`config.mk`:
```
export PLATFORM = asap7
export DESIGN_NAME = convolution_coprocessor_mux_seq_flat
export DESIGN_NICKNAME = d
export VERILOG_FILES = /design/src/rtl/convolution_coprocessor_mux_seq_if.sv /design/src/rtl/convolution_coprocessor_mux_seq.sv /design/src/flat_wrapper.sv
export SDC_FILE = /design/constraint.sdc
export NUM_CORES = 1
export LEC_CHECK = 0
export BUFFER_PORTS_ARGS = -buffer_cell BUFx2_ASAP7_75t_R
export CAP_MARGIN = 10
export CORE_MARGIN = 0.75
export CORE_UTILIZATION = 54
export CORNER = WC
export DETAILED_ROUTE_END_ITERATION = 12
export GPL_TIMING_DRIVEN = 0
export PLACE_DENSITY = 0.93
export SYNTH_ARGS = -nofsm -noshare
export SYNTH_HDL_FRONTEND = slang
export SYNTH_SLANG_ARGS = --single-unit
```
`constraint.sdc`:
```
# times in ps, capacitances in fF
create_clock -name clk -period 1085 [get_ports clk]
set_clock_uncertainty 20 [all_clocks]
set_input_delay 108.5 -clock clk [delete_from_list [all_inputs] [get_ports clk]]
set_output_delay 108.5 -clock clk [all_outputs]
set_load 2 [all_outputs]
```
`src/rtl/convolution_coprocessor_mux_seq_if.sv`:
```
// Operand-sequencer bus: start/config from the controller, valid/ready beat stream toward the MAC stage.
// Optional parity_o present when CONV_MUX_PARITY_EN is defined.
interface convolution_coprocessor_mux_seq_if #(
    parameter int DATA_WIDTH = 8,
    parameter int SEL_WIDTH  = 2
);
    localparam int NUM_INPUTS = 2 ** SEL_WIDTH;

    logic                               start_i;
    logic                               mode_i;
    logic [SEL_WIDTH-1:0]               sel_i;
    logic [SEL_WIDTH:0]                 count_i;
    logic [NUM_INPUTS*DATA_WIDTH-1:0]   data_i;
    logic                               ready_i;
    logic                               valid_o;
    logic [DATA_WIDTH-1:0]              data_o;
    logic [SEL_WIDTH-1:0]               chan_o;
    logic                               last_o;
    logic                               busy_o;
`ifdef CONV_MUX_PARITY_EN
    logic                               parity_o;
`endif

    modport master (
        output start_i, mode_i, sel_i, count_i, data_i, ready_i,
`ifdef CONV_MUX_PARITY_EN
        input  parity_o,
`endif
        input  valid_o, data_o, chan_o, last_o, busy_o
    );

    modport slave (
        input  start_i, mode_i, sel_i, count_i, data_i, ready_i,
`ifdef CONV_MUX_PARITY_EN
        output parity_o,
`endif
        output valid_o, data_o, chan_o, last_o, busy_o
    );
endinterface

```
`src/rtl/convolution_coprocessor_mux_seq.sv`:
```
// Registered N-to-1 operand sequencer: manual single pick or wrap-around sweep, streamed through a one-deep valid/ready register.
// Define CONV_MUX_PARITY_EN to add a registered even-parity output (parity_o).
module convolution_coprocessor_mux_seq #(
    parameter int DATA_WIDTH = 8,
    parameter int SEL_WIDTH  = 2
) (
    input  logic                             clk,
    input  logic                             rst,
    convolution_coprocessor_mux_seq_if.slave bus
);
    localparam int NUM_INPUTS = 2 ** SEL_WIDTH;
    localparam logic [SEL_WIDTH:0] NUM_CNT = (SEL_WIDTH+1)'(NUM_INPUTS);

    typedef enum logic {IDLE, RUN} state_t;

    state_t                 state;
    state_t                 next_state;
    logic [SEL_WIDTH-1:0]   ptr;
    logic [SEL_WIDTH:0]     remaining;
    logic [DATA_WIDTH-1:0]  data_q;
    logic [SEL_WIDTH-1:0]   chan_q;
    logic                   last_q;
    logic                   valid_q;
`ifdef CONV_MUX_PARITY_EN
    logic                   parity_q;
`endif

    logic [DATA_WIDTH-1:0]  words [NUM_INPUTS];
    logic                   start_ok;
    logic [SEL_WIDTH:0]     start_len;
    logic                   accept;
    logic                   load_en;
    logic [SEL_WIDTH-1:0]   load_chan;
    logic [SEL_WIDTH:0]     load_remaining;

    always_comb begin
        for (int k = 0; k < NUM_INPUTS; k++) begin
            words[k] = bus.data_i[k*DATA_WIDTH +: DATA_WIDTH];
        end
    end

    // A manual pick is a one-beat sweep; sweeps outside 1..NUM_INPUTS are rejected outright.
    always_comb begin
        start_len = bus.mode_i ? bus.count_i : (SEL_WIDTH+1)'(1);
        start_ok  = bus.start_i && (start_len != '0) && (start_len <= NUM_CNT);
    end

    always_ff @(posedge clk) begin
        if (rst) begin
            state <= IDLE;
        end else begin
            state <= next_state;
        end
    end

    always_comb begin
        next_state = state;
        case (state)
            IDLE: if (start_ok) next_state = RUN;
            RUN:  if (accept && last_q) next_state = IDLE;
            default: next_state = IDLE;
        endcase
    end

    // load_remaining is the number of beats still owed after the one being loaded.
    always_comb begin
        accept         = valid_q && bus.ready_i;
        load_en        = 1'b0;
        load_chan      = ptr;
        load_remaining = remaining;
        case (state)
            IDLE: begin
                if (start_ok) begin
                    load_en        = 1'b1;
                    load_chan      = bus.sel_i;
                    load_remaining = start_len - (SEL_WIDTH+1)'(1);
                end
            end
            RUN: begin
                if ((remaining != '0) && (!valid_q || bus.ready_i)) begin
                    load_en        = 1'b1;
                    load_chan      = ptr;
                    load_remaining = remaining - (SEL_WIDTH+1)'(1);
                end
            end
            default: ;
        endcase
    end

    always_ff @(posedge clk) begin
        if (rst) begin
            ptr       <= '0;
            remaining <= '0;
            data_q    <= '0;
            chan_q    <= '0;
            last_q    <= 1'b0;
            valid_q   <= 1'b0;
`ifdef CONV_MUX_PARITY_EN
            parity_q  <= 1'b0;
`endif
        end else if (load_en) begin
            ptr       <= load_chan + SEL_WIDTH'(1);
            remaining <= load_remaining;
            data_q    <= words[load_chan];
            chan_q    <= load_chan;
            last_q    <= (load_remaining == '0);
            valid_q   <= 1'b1;
`ifdef CONV_MUX_PARITY_EN
            parity_q  <= ^words[load_chan];
`endif
        end else if (accept) begin
            valid_q   <= 1'b0;
            last_q    <= 1'b0;
        end
    end

    assign bus.valid_o = valid_q;
    assign bus.data_o  = data_q;
    assign bus.chan_o  = chan_q;
    assign bus.last_o  = last_q;
    assign bus.busy_o  = (state == RUN);
`ifdef CONV_MUX_PARITY_EN
    assign bus.parity_o = parity_q;
`endif

endmodule

```
`src/flat_wrapper.sv`:
```
// flat-port wrapper written by rule: the top's interface ports become plain ports
module convolution_coprocessor_mux_seq_flat 
#(
    parameter int DATA_WIDTH = 8,
    parameter int SEL_WIDTH  = 2
)
  (clk, rst, bus_start_i, bus_mode_i, bus_sel_i, bus_count_i, bus_data_i, bus_ready_i, bus_valid_o, bus_data_o, bus_chan_o, bus_last_o, bus_busy_o);
  convolution_coprocessor_mux_seq_if #(.DATA_WIDTH(DATA_WIDTH), .SEL_WIDTH(SEL_WIDTH)) bus_i ();
  input  logic clk;
  input  logic rst;
  input wire logic [$bits(bus_i.start_i)-1:0] bus_start_i;
  input wire logic [$bits(bus_i.mode_i)-1:0] bus_mode_i;
  input wire logic [$bits(bus_i.sel_i)-1:0] bus_sel_i;
  input wire logic [$bits(bus_i.count_i)-1:0] bus_count_i;
  input wire logic [$bits(bus_i.data_i)-1:0] bus_data_i;
  input wire logic [$bits(bus_i.ready_i)-1:0] bus_ready_i;
  output wire logic [$bits(bus_i.valid_o)-1:0] bus_valid_o;
  output wire logic [$bits(bus_i.data_o)-1:0] bus_data_o;
  output wire logic [$bits(bus_i.chan_o)-1:0] bus_chan_o;
  output wire logic [$bits(bus_i.last_o)-1:0] bus_last_o;
  output wire logic [$bits(bus_i.busy_o)-1:0] bus_busy_o;
  assign bus_i.start_i = bus_start_i;
  assign bus_i.mode_i = bus_mode_i;
  assign bus_i.sel_i = bus_sel_i;
  assign bus_i.count_i = bus_count_i;
  assign bus_i.data_i = bus_data_i;
  assign bus_i.ready_i = bus_ready_i;
  assign bus_valid_o = bus_i.valid_o;
  assign bus_data_o = bus_i.data_o;
  assign bus_chan_o = bus_i.chan_o;
  assign bus_last_o = bus_i.last_o;
  assign bus_busy_o = bus_i.busy_o;
  convolution_coprocessor_mux_seq #(.DATA_WIDTH(DATA_WIDTH), .SEL_WIDTH(SEL_WIDTH)) u_core (.clk(clk), .rst(rst), .bus(bus_i));
endmodule
```
After elaboration in Yosys (flattened, before gate mapping)
Index checks and enable logic that the tools add are counted.

cells by class
  add/subtract/negate cells = 3
  order comparisons = 2
  muxes and demuxes = 17
  bitwise operators = 2
  reduce and logical (&&, ||, !) cells = 11

operators with widths
  operator                                                  number
  binary-select mux 8 bit (select 2 bit)                    1
  two-way mux 8 bit                                         2
  two-way mux 3 bit                                         3
  two-way mux 1 bit                                         6
  case mux 3 bit (2 select lines)                           1
  nonzero test 3 bit                                        2
  subtractor 3 x 1 -> 3 bit, second input constant          2
  logical AND 1 bit                                         5
  case mux 1 bit (2 select lines)                           2
  case mux 2 bit (2 select lines)                           1
  greater-or-equal comparator 3 bit, second input constant  1
  less-or-equal comparator 3 bit, second input constant     1
  zero test 3 bit                                           1
  NOT 2 -> 3 bit                                            1
  adder 2 x 1 -> 2 bit, second input constant               1
  two-way mux 2 bit                                         1
  nonzero test 2 bit                                        1
  zero test 1 bit                                           1
  logical OR 1 bit                                          1
  NOT 1 bit                                                 1

storage, ports and cells
  register bits = 18
  output and inout bits = 13
  logic and storage cells = 42

Longest topological paths before layout
Gate-level depths: netlist (run 1).

  word-level depth = 10
  gate-level depth with buffers = 8

Least setup slack after synthesis (run 1)
No wires, ideal clock.

  path kind = input port to flip-flop
  start = input port bus_count_i[2]
  end = register u_core.data_q[0], in the netlist u_core.bus.data_o[0]
  arrival time = 405.0 ps
  data required time = 1035.3 ps
  setup slack = 630.3 ps
  stages = 8
  path through = OR3x1 > AO21x2 > AND4x1 > BUFx6f > NOR2x2 > BUFx6f > AO21x1 > AO221x1

between the ends
  word-level cells in the longest chain between the ends = 10

RTL lines
  what                                                                                    RTL line                                text
  from (decl)                                                                             flat_wrapper.sv:14                      input wire logic [$bits(bus_i.count_i)-1:0] bus_count_i;
  two-way mux 3 bit *                                                                     convolution_coprocessor_mux_seq.sv:44   start_len = bus.mode_i ? bus.count_i : (SEL_WIDTH+1)'(1);
  parallel branches: the longest is 2 deep, another holds less-or-equal comparator 3 bit  n/a
  logical AND 1 bit *                                                                     convolution_coprocessor_mux_seq.sv:45   start_ok = bus.start_i && (start_len != '0) && (start_len <= NUM_CNT);
  two-way mux 2 bit                                                                       convolution_coprocessor_mux_seq.sv:73   if (start_ok) begin
  case mux 2 bit (2 select lines)                                                         convolution_coprocessor_mux_seq.sv:71   case (state)
  NOT 2 -> 3 bit (implied by the code)                                                    convolution_coprocessor_mux_seq.sv:104  data_q <= words[load_chan];
  binary-select mux 8 bit (select 2 bit)                                                  convolution_coprocessor_mux_seq.sv:104
  two-way mux 8 bit (implied by the code) (2 in series)                                   convolution_coprocessor_mux_seq.sv:104
  to (signal assigned)                                                                    convolution_coprocessor_mux_seq.sv:104
  to (decl)                                                                               convolution_coprocessor_mux_seq.sv:20   logic [DATA_WIDTH-1:0] data_q;

Mark *: on every way between the ends. The select of a mux whose other input is x is not followed.
A chain may end at the register's enable or synchronous reset.

Final worst setup path (run 1)
  start = register u_core.state, in the netlist u_core.bus.busy_o
  end = register u_core.data_q[1], in the netlist u_core.bus.data_o[1]

between the ends
  word-level cells in the longest chain between the ends = 6

RTL lines
  what                                                   RTL line                                text
  from (decl)                                            convolution_coprocessor_mux_seq.sv:16   state_t state;
  from (signal assigned)                                 convolution_coprocessor_mux_seq.sv:52   state <= next_state;
  NOT 1 bit                                              convolution_coprocessor_mux_seq.sv:71
  case mux 2 bit (2 select lines)                        convolution_coprocessor_mux_seq.sv:71
  NOT 2 -> 3 bit (implied by the code)                   convolution_coprocessor_mux_seq.sv:104
  binary-select mux 8 bit (select 2 bit)                 convolution_coprocessor_mux_seq.sv:104
  two-way mux 8 bit (implied by the code) (2 in series)  convolution_coprocessor_mux_seq.sv:104

Several ways; a longest one is shown, not always the timed one. The select of a mux whose other input is x is not followed.

==> results.toml, run 1 <==
[run_status]
status = "finished clean"

[detailed_routing]
via_per_inst = 6.392
route.m3.wl_um = 193
drc = 0
drtPass1Iterations = 2
ant_nets = 0
m4_length_um = 38
drtIter0Drc = 36
routedWlPerCell_um = 1.533
wirelength_um = 391
vias = 1630
wl_m2_um = 135

[global_routing]
grt_overflow = 0
grt_max_degree = 11
grt_pass1_wl_um = 654
track_usage_pct = 9.499
grt_pass1_vias = 1626

[yosys]
synthSimpleGateAreaFrac_pct = 18.95
syn_inst = 156
ys_ff_latch = 18
synth_top_cell_by_area = "DFFHQNx1"
synth_fp_nets = 198
netlist_area_um2 = 18.39
synth_warnings = 1
synth-compound-area-share_pct = 38.94
avgSynthCellArea_um2 = 0.1179
synth_area_leaders = "DFFHQNx1, OA21x2, AO21x1, AO221x1, AND3x1"
synth-xor-area-share_pct = 1.824
synth_comb_area_leader = "compound AO/OA/AOI/OAI gates"
synth_seq_area_share_pct = 28.55
synth_top_area_share_pct = 28.55
synthAdderAreaFrac_pct = 0
ys_types = 28

[timing]
slew_violations = 0
clock.fmax_ghz = 2.237
setup_violations = 0
tns_ps = 0
grt_setup_unrepaired = "false"
fin_crit_ps = 447.0
period_share_pct = 41.20
hold_violations = 0
worst_slack_ps = 638.0
tightest_slew_ps = 66.63
maxSlewHeadroom_pct = 79.18

[clocking]
cts_setup_buffers = 0
cts.sinks = 18
cts_inserted_buffers = 3
cts_resized = 0
path_clk_slew_ps = 49
cts_root_buffer = "BUFx2"
h-tree-depth = 1
cts_tree = "done"
ctsHoldBuffers = 0
clockBufferDepth = 2
clk_latency_ps = 67

[power]
p_per_area_nw_per_um2 = 2008
ir_worst_vdd_uv = 1476
p_leak_nw = 299.0

[worst_hold_path]
hp-start = "rst"
hold_path.class = "in2reg"

[cells_and_area]
insertedDiodeCount = 0
nets = 256
syn_to_final_growth_pct = 29.50
drive_gt1_share_pct = 51.17

[die]
coreArea_um2 = 32.76
die_w_um = 7.334
io_pins = 55
start_util_pct = 56.12
row_count = 21
die_y_um = 7.334
dieArea_um2 = 53.79

[setup_path]
required_ps = 1111
r2r-start = "u_core.bus.busy_o$_SDFF_PP0_"
crit_arrival_ps = 473
crit_top_cell = "BUFx2"
startpoint = "u_core.bus.busy_o$_SDFF_PP0_"
end_kind = "register"
critPathTopFamily = "buffers and inverters"
path_buf_inv = 3
cp-start-kind = "register"
criticalPathCategory = "reg2reg"
slowest_stage = "DFFHQNx1"
worstPathCellList = "BUFx2 > NAND2x1 > OA21x2 > BUFx3 > BUFx2 > AND3x1 > AO221x1"
slowest_delay_ps = 83
crit_fanout = 10

[placement]
place_ws_ps = 581.0
io_buffers = 53
detailed_place_hpwl_um = 328.5
globalplace.congestion = 0.5038

[job]
maxCapViolCount = 0
power breakdown:
part | switching, mW | leakage [nW] | internal (mW)
Sequential | 0.000967 | 49.0 | 0.0183
Combinational | 0.00929 | 245 | 0.0107
Clock | 0.00475 | 4.71 | 0.00353
metal layers:
layer  share of wire (%)  GRT usage, %
M5                   6.1         3.748
M3                    49         20.16
M4                   9.7         1.622
M7                     0             0
M2                    35         20.65
M6                     0             0
synthesized netlist by cell type:
cell type / count
AND2x2: 4
AND3x1: 12
AND4x1: 1
AO21x1: 20
AO21x2: 1
AO221x1: 8
AO33x2: 1
AOI211x1: 2
AOI21x1: 3
BUFx12f: 1
BUFx2: 6
BUFx3: 2
BUFx4f: 1
BUFx6f: 2
DFFHQNx1: 18
INVx1: 20
NAND2x1: 6
NOR2x1: 7
NOR2x2: 1
NOR3x1: 1
OA211x2: 8
OA21x2: 22
OAI21x1: 1
OR2x2: 2
OR3x1: 3
OR4x1: 1
XNOR2x1: 1
XOR2x2: 1
cell usage in the layout, fill, tap and decap left out, types with 4 or more instances in the layout:
cell type	netlist	final
OA211x2	8	8
AND3x1	12	12
AO21x1	20	20
OA21x2	22	22
AND2x2	4	4
NAND2x1	6	6
DFFHQNx1	18	18
INVx1	20	20
NOR2x1	7	7
BUFx2	6	62
AO221x1	8	8
flip-flops by register name, summed over array words and instances (netlist names):
| signal | count |
|---|---|
| u_core.bus.last_o | 1 |
| u_core.bus.valid_o | 1 |
| u_core.bus.chan_o | 2 |
| u_core.bus.busy_o | 1 |
| u_core.remaining | 3 |
| u_core.ptr | 2 |
| u_core.bus.data_o | 8 |
layout make-up:
type | instances | area (um2)
Tap cell | 42 | 1.225
Inverter | 20 | 0.8748
Sequential cell | 18 | 5.249
Buffer | 12 | 1.283
Multi-Input combinational cell | 106 | 10.98
Timing Repair Buffer | 53 | 3.864
Clock buffer | 4 | 0.3353
Fill cell | 181 | 8.952
cells by family after synthesis:
family                 Yosys count
AO/OA/AOI/OAI                   66
AND/OR/NAND/NOR                 38
buffers and inverters           32
flip-flops                      18
XOR/XNOR                         2
worst reg2reg max path: stages (launching register included):
cell	delay, ps
DFFHQNx1	83
BUFx2	50
NAND2x1	45
OA21x2	46
BUFx3	44
BUFx2	61
AND3x1	45
AO221x1	32
worst paths after layout:
kind / endpoint / slack, ps / cells past startpoint
setup / recovery: u_core.bus.data_o[1]$_SDFFE_PP0P_ / 638 / 7
hold / removal: u_core.remaining[0]$_SDFFE_PP0P_ / 50 / 2
setup reg to reg: u_core.bus.data_o[1]$_SDFFE_PP0P_ / 638 / 7
hold reg to reg: u_core.bus.chan_o[0]$_SDFFE_PP0P_ / 69 / 1
metrics by stage:
step / power, mW / instance area, um2 / cells / util [%] / hold WS, ps
2_1_floorplan: 0.03498 / 18.39 / 156 / - / 62.97
3_3_place_gp: 0.03975 / 23.47 / 251 / 71.65 / 66.43
3_5_place_dp: 0.04016 / 23.47 / 251 / 71.65 / 70.02
4_1_cts: 0.04783 / 23.81 / 255 / 72.67 / 50.98
5_1_grt: 0.04940 / 23.81 / 255 / 72.67 / 48.58
6_report: 0.04782 / 23.81 / 255 / 72.67 / 50.22
No activity file was read; power rests on OpenSTA's default activity.
==> run 2: changes to the inputs <==
CORE_UTILIZATION = 50   (was 54)
PLACE_DENSITY = 0.88   (was 0.93)
clock period = 461 ps   (was 1085 ps; I/O delays follow)
==> run 2 against run 1 <==
Effect of this change:
- die area grew 6.3%
- sequential power grew 140%
- sequential share of layout area is essentially flat
==> results.toml, run 2 (synthesis gave the netlist of run 1 again) <==
[timing]
maxSlewHeadroom_pct = 78.84
timing.hold.ws_ps = 6.351
clock.fmax_ghz = 2.279
worst_slack_ps = 22.18
period_share_pct = 95.19
setup_violations = 0
fin_crit_ps = 438.8
grt_setup_unrepaired = "false"
slew_violations = 0
tns_ps = 0
tightest_slew_ps = 67.72
hold_violations = 0

[setup_path]
crit_top_cell = "BUFx2"
worstPathCellList = "BUFx2 > NAND2x1 > OA21x2 > BUFx3 > BUFx2 > OA211x2 > BUFx2"
cp-start-kind = "register"
slowest_stage = "DFFHQNx1"
slowest_delay_ps = 80
end_kind = "register"
critPathTopFamily = "buffers and inverters"
reg2reg_slack_ps = 22
criticalPathCategory = "reg2reg"
path_buf_inv = 4
required_ps = 489
crit_fanout = 10
crit_arrival_ps = 467

[clocking]
clockBufferDepth = 2
cts_tree = "done"
cts_resized = 0
clk_latency_ps = 65
ctsHoldBuffers = 1
cts_setup_buffers = 0
cts_root_buffer = "BUFx2"
path_clk_slew_ps = 45
cts.sinks = 18
h-tree-depth = 1
cts_inserted_buffers = 3

[placement]
globalplace.congestion = 0.4949
place_ws_ps = 19.82
post-place-cells = 253
detailed_place_hpwl_um = 311.2
io_buffers = 53

[detailed_routing]
drc = 0
drtIter0Drc = 17
wl_m2_um = 139
route.m3.wl_um = 175
via_per_inst = 6.335
drtPass1Iterations = 3
vias = 1628
wirelength_um = 376
m4_length_um = 32
ant_nets = 0
routedWlPerCell_um = 1.463

[run_status]
status = "finished clean"

[die]
start_util_pct = 51.18
row_count = 22
io_pins = 55
coreArea_um2 = 35.93
die_y_um = 7.563
dieArea_um2 = 57.20
die_w_um = 7.563

[cells_and_area]
layout_commonest_cell = "BUFx2"
fill_cells = 210
layout.cells.non_filler = 257
syn_to_final_growth_pct = 29.58
nets = 257
drive_gt1_share_pct = 51.17
insertedDiodeCount = 0
largest_reg_flops = 8
mostFrequentLayoutCells = "BUFx2, OA21x2, INVx1, AO21x1, DFFHQNx1"

[power]
p_total_uw = 108.2
p_leak_nw = 298.1
p_per_area_nw_per_um2 = 4540
ir_worst_vdd_uv = 1355

[global_routing]
grt_max_degree = 11
grt_overflow = 0
track_usage_pct = 8.273
grt_pass1_wl_um = 620
grt_pass1_vias = 1612

[worst_hold_path]
hold_path.class = "in2reg"

[job]
maxCapViolCount = 0
-- run 2: cell count changes in the layout (fill, tap and decap cells not counted) --
cell,before,now
BUFx2,62,63
BUFx4f,2,1
-- run 2: stage by stage --
step           util, %  area [um2]
5_1_grt          66.31       23.82
3_3_place_gp     65.50       23.53
6_report         66.31       23.82
3_5_place_dp     65.50       23.53
2_1_floorplan        -       18.39
4_1_cts          66.31       23.82
-- run 2: report_power, final --
group          switching (mW)  internal (mW)
clock network          0.0105        0.00527
logic                  0.0215         0.0253
registers             0.00226         0.0431
-- run 2: worst min-delay path: stages --
cell and delay (ps):
BUFx2 26, OA21x2 34, NOR2x1 12
-- run 2: worst paths after layout --
kind | start | endpoint | cells past startpoint
setup / recovery | u_core.bus.busy_o$_SDFF_PP0_ | u_core.ptr[1]$_SDFFE_PP0P_ | 7
hold / removal | bus_ready_i | u_core.bus.valid_o$_SDFFE_PP0P_ | 3
setup reg to reg | u_core.bus.busy_o$_SDFF_PP0_ | u_core.ptr[1]$_SDFFE_PP0P_ | 7
hold reg to reg | u_core.bus.chan_o[0]$_SDFFE_PP0P_ | u_core.bus.chan_o[0]$_SDFFE_PP0P_ | 1
-- run 2: area by class of cell --
| cell class | count | area [um2] | share of cell area, % |
|---|---|---|---|
| buffer | 12 | 1.283 | 5.386 |
| clock buffer | 3 | 0.2187 | 0.9180 |
| inverter | 20 | 0.8748 | 3.672 |
| multi-input combinational | 106 | 10.98 | 46.08 |
| sequential | 18 | 5.249 | 22.03 |
| tap | 44 | 1.283 | 5.386 |
| timing repair buffer | 54 | 3.937 | 16.52 |
-- run 2: routing by layer --
layer,vias to the layer above,share of wire [%],global-route usage [%]
M1,664,-,-
M2,811,37,17.66
M3,114,47,16.46
M4,39,8.5,1.665
M5,0,7.4,4.594
M6,0,0,0
M7,-,0,0
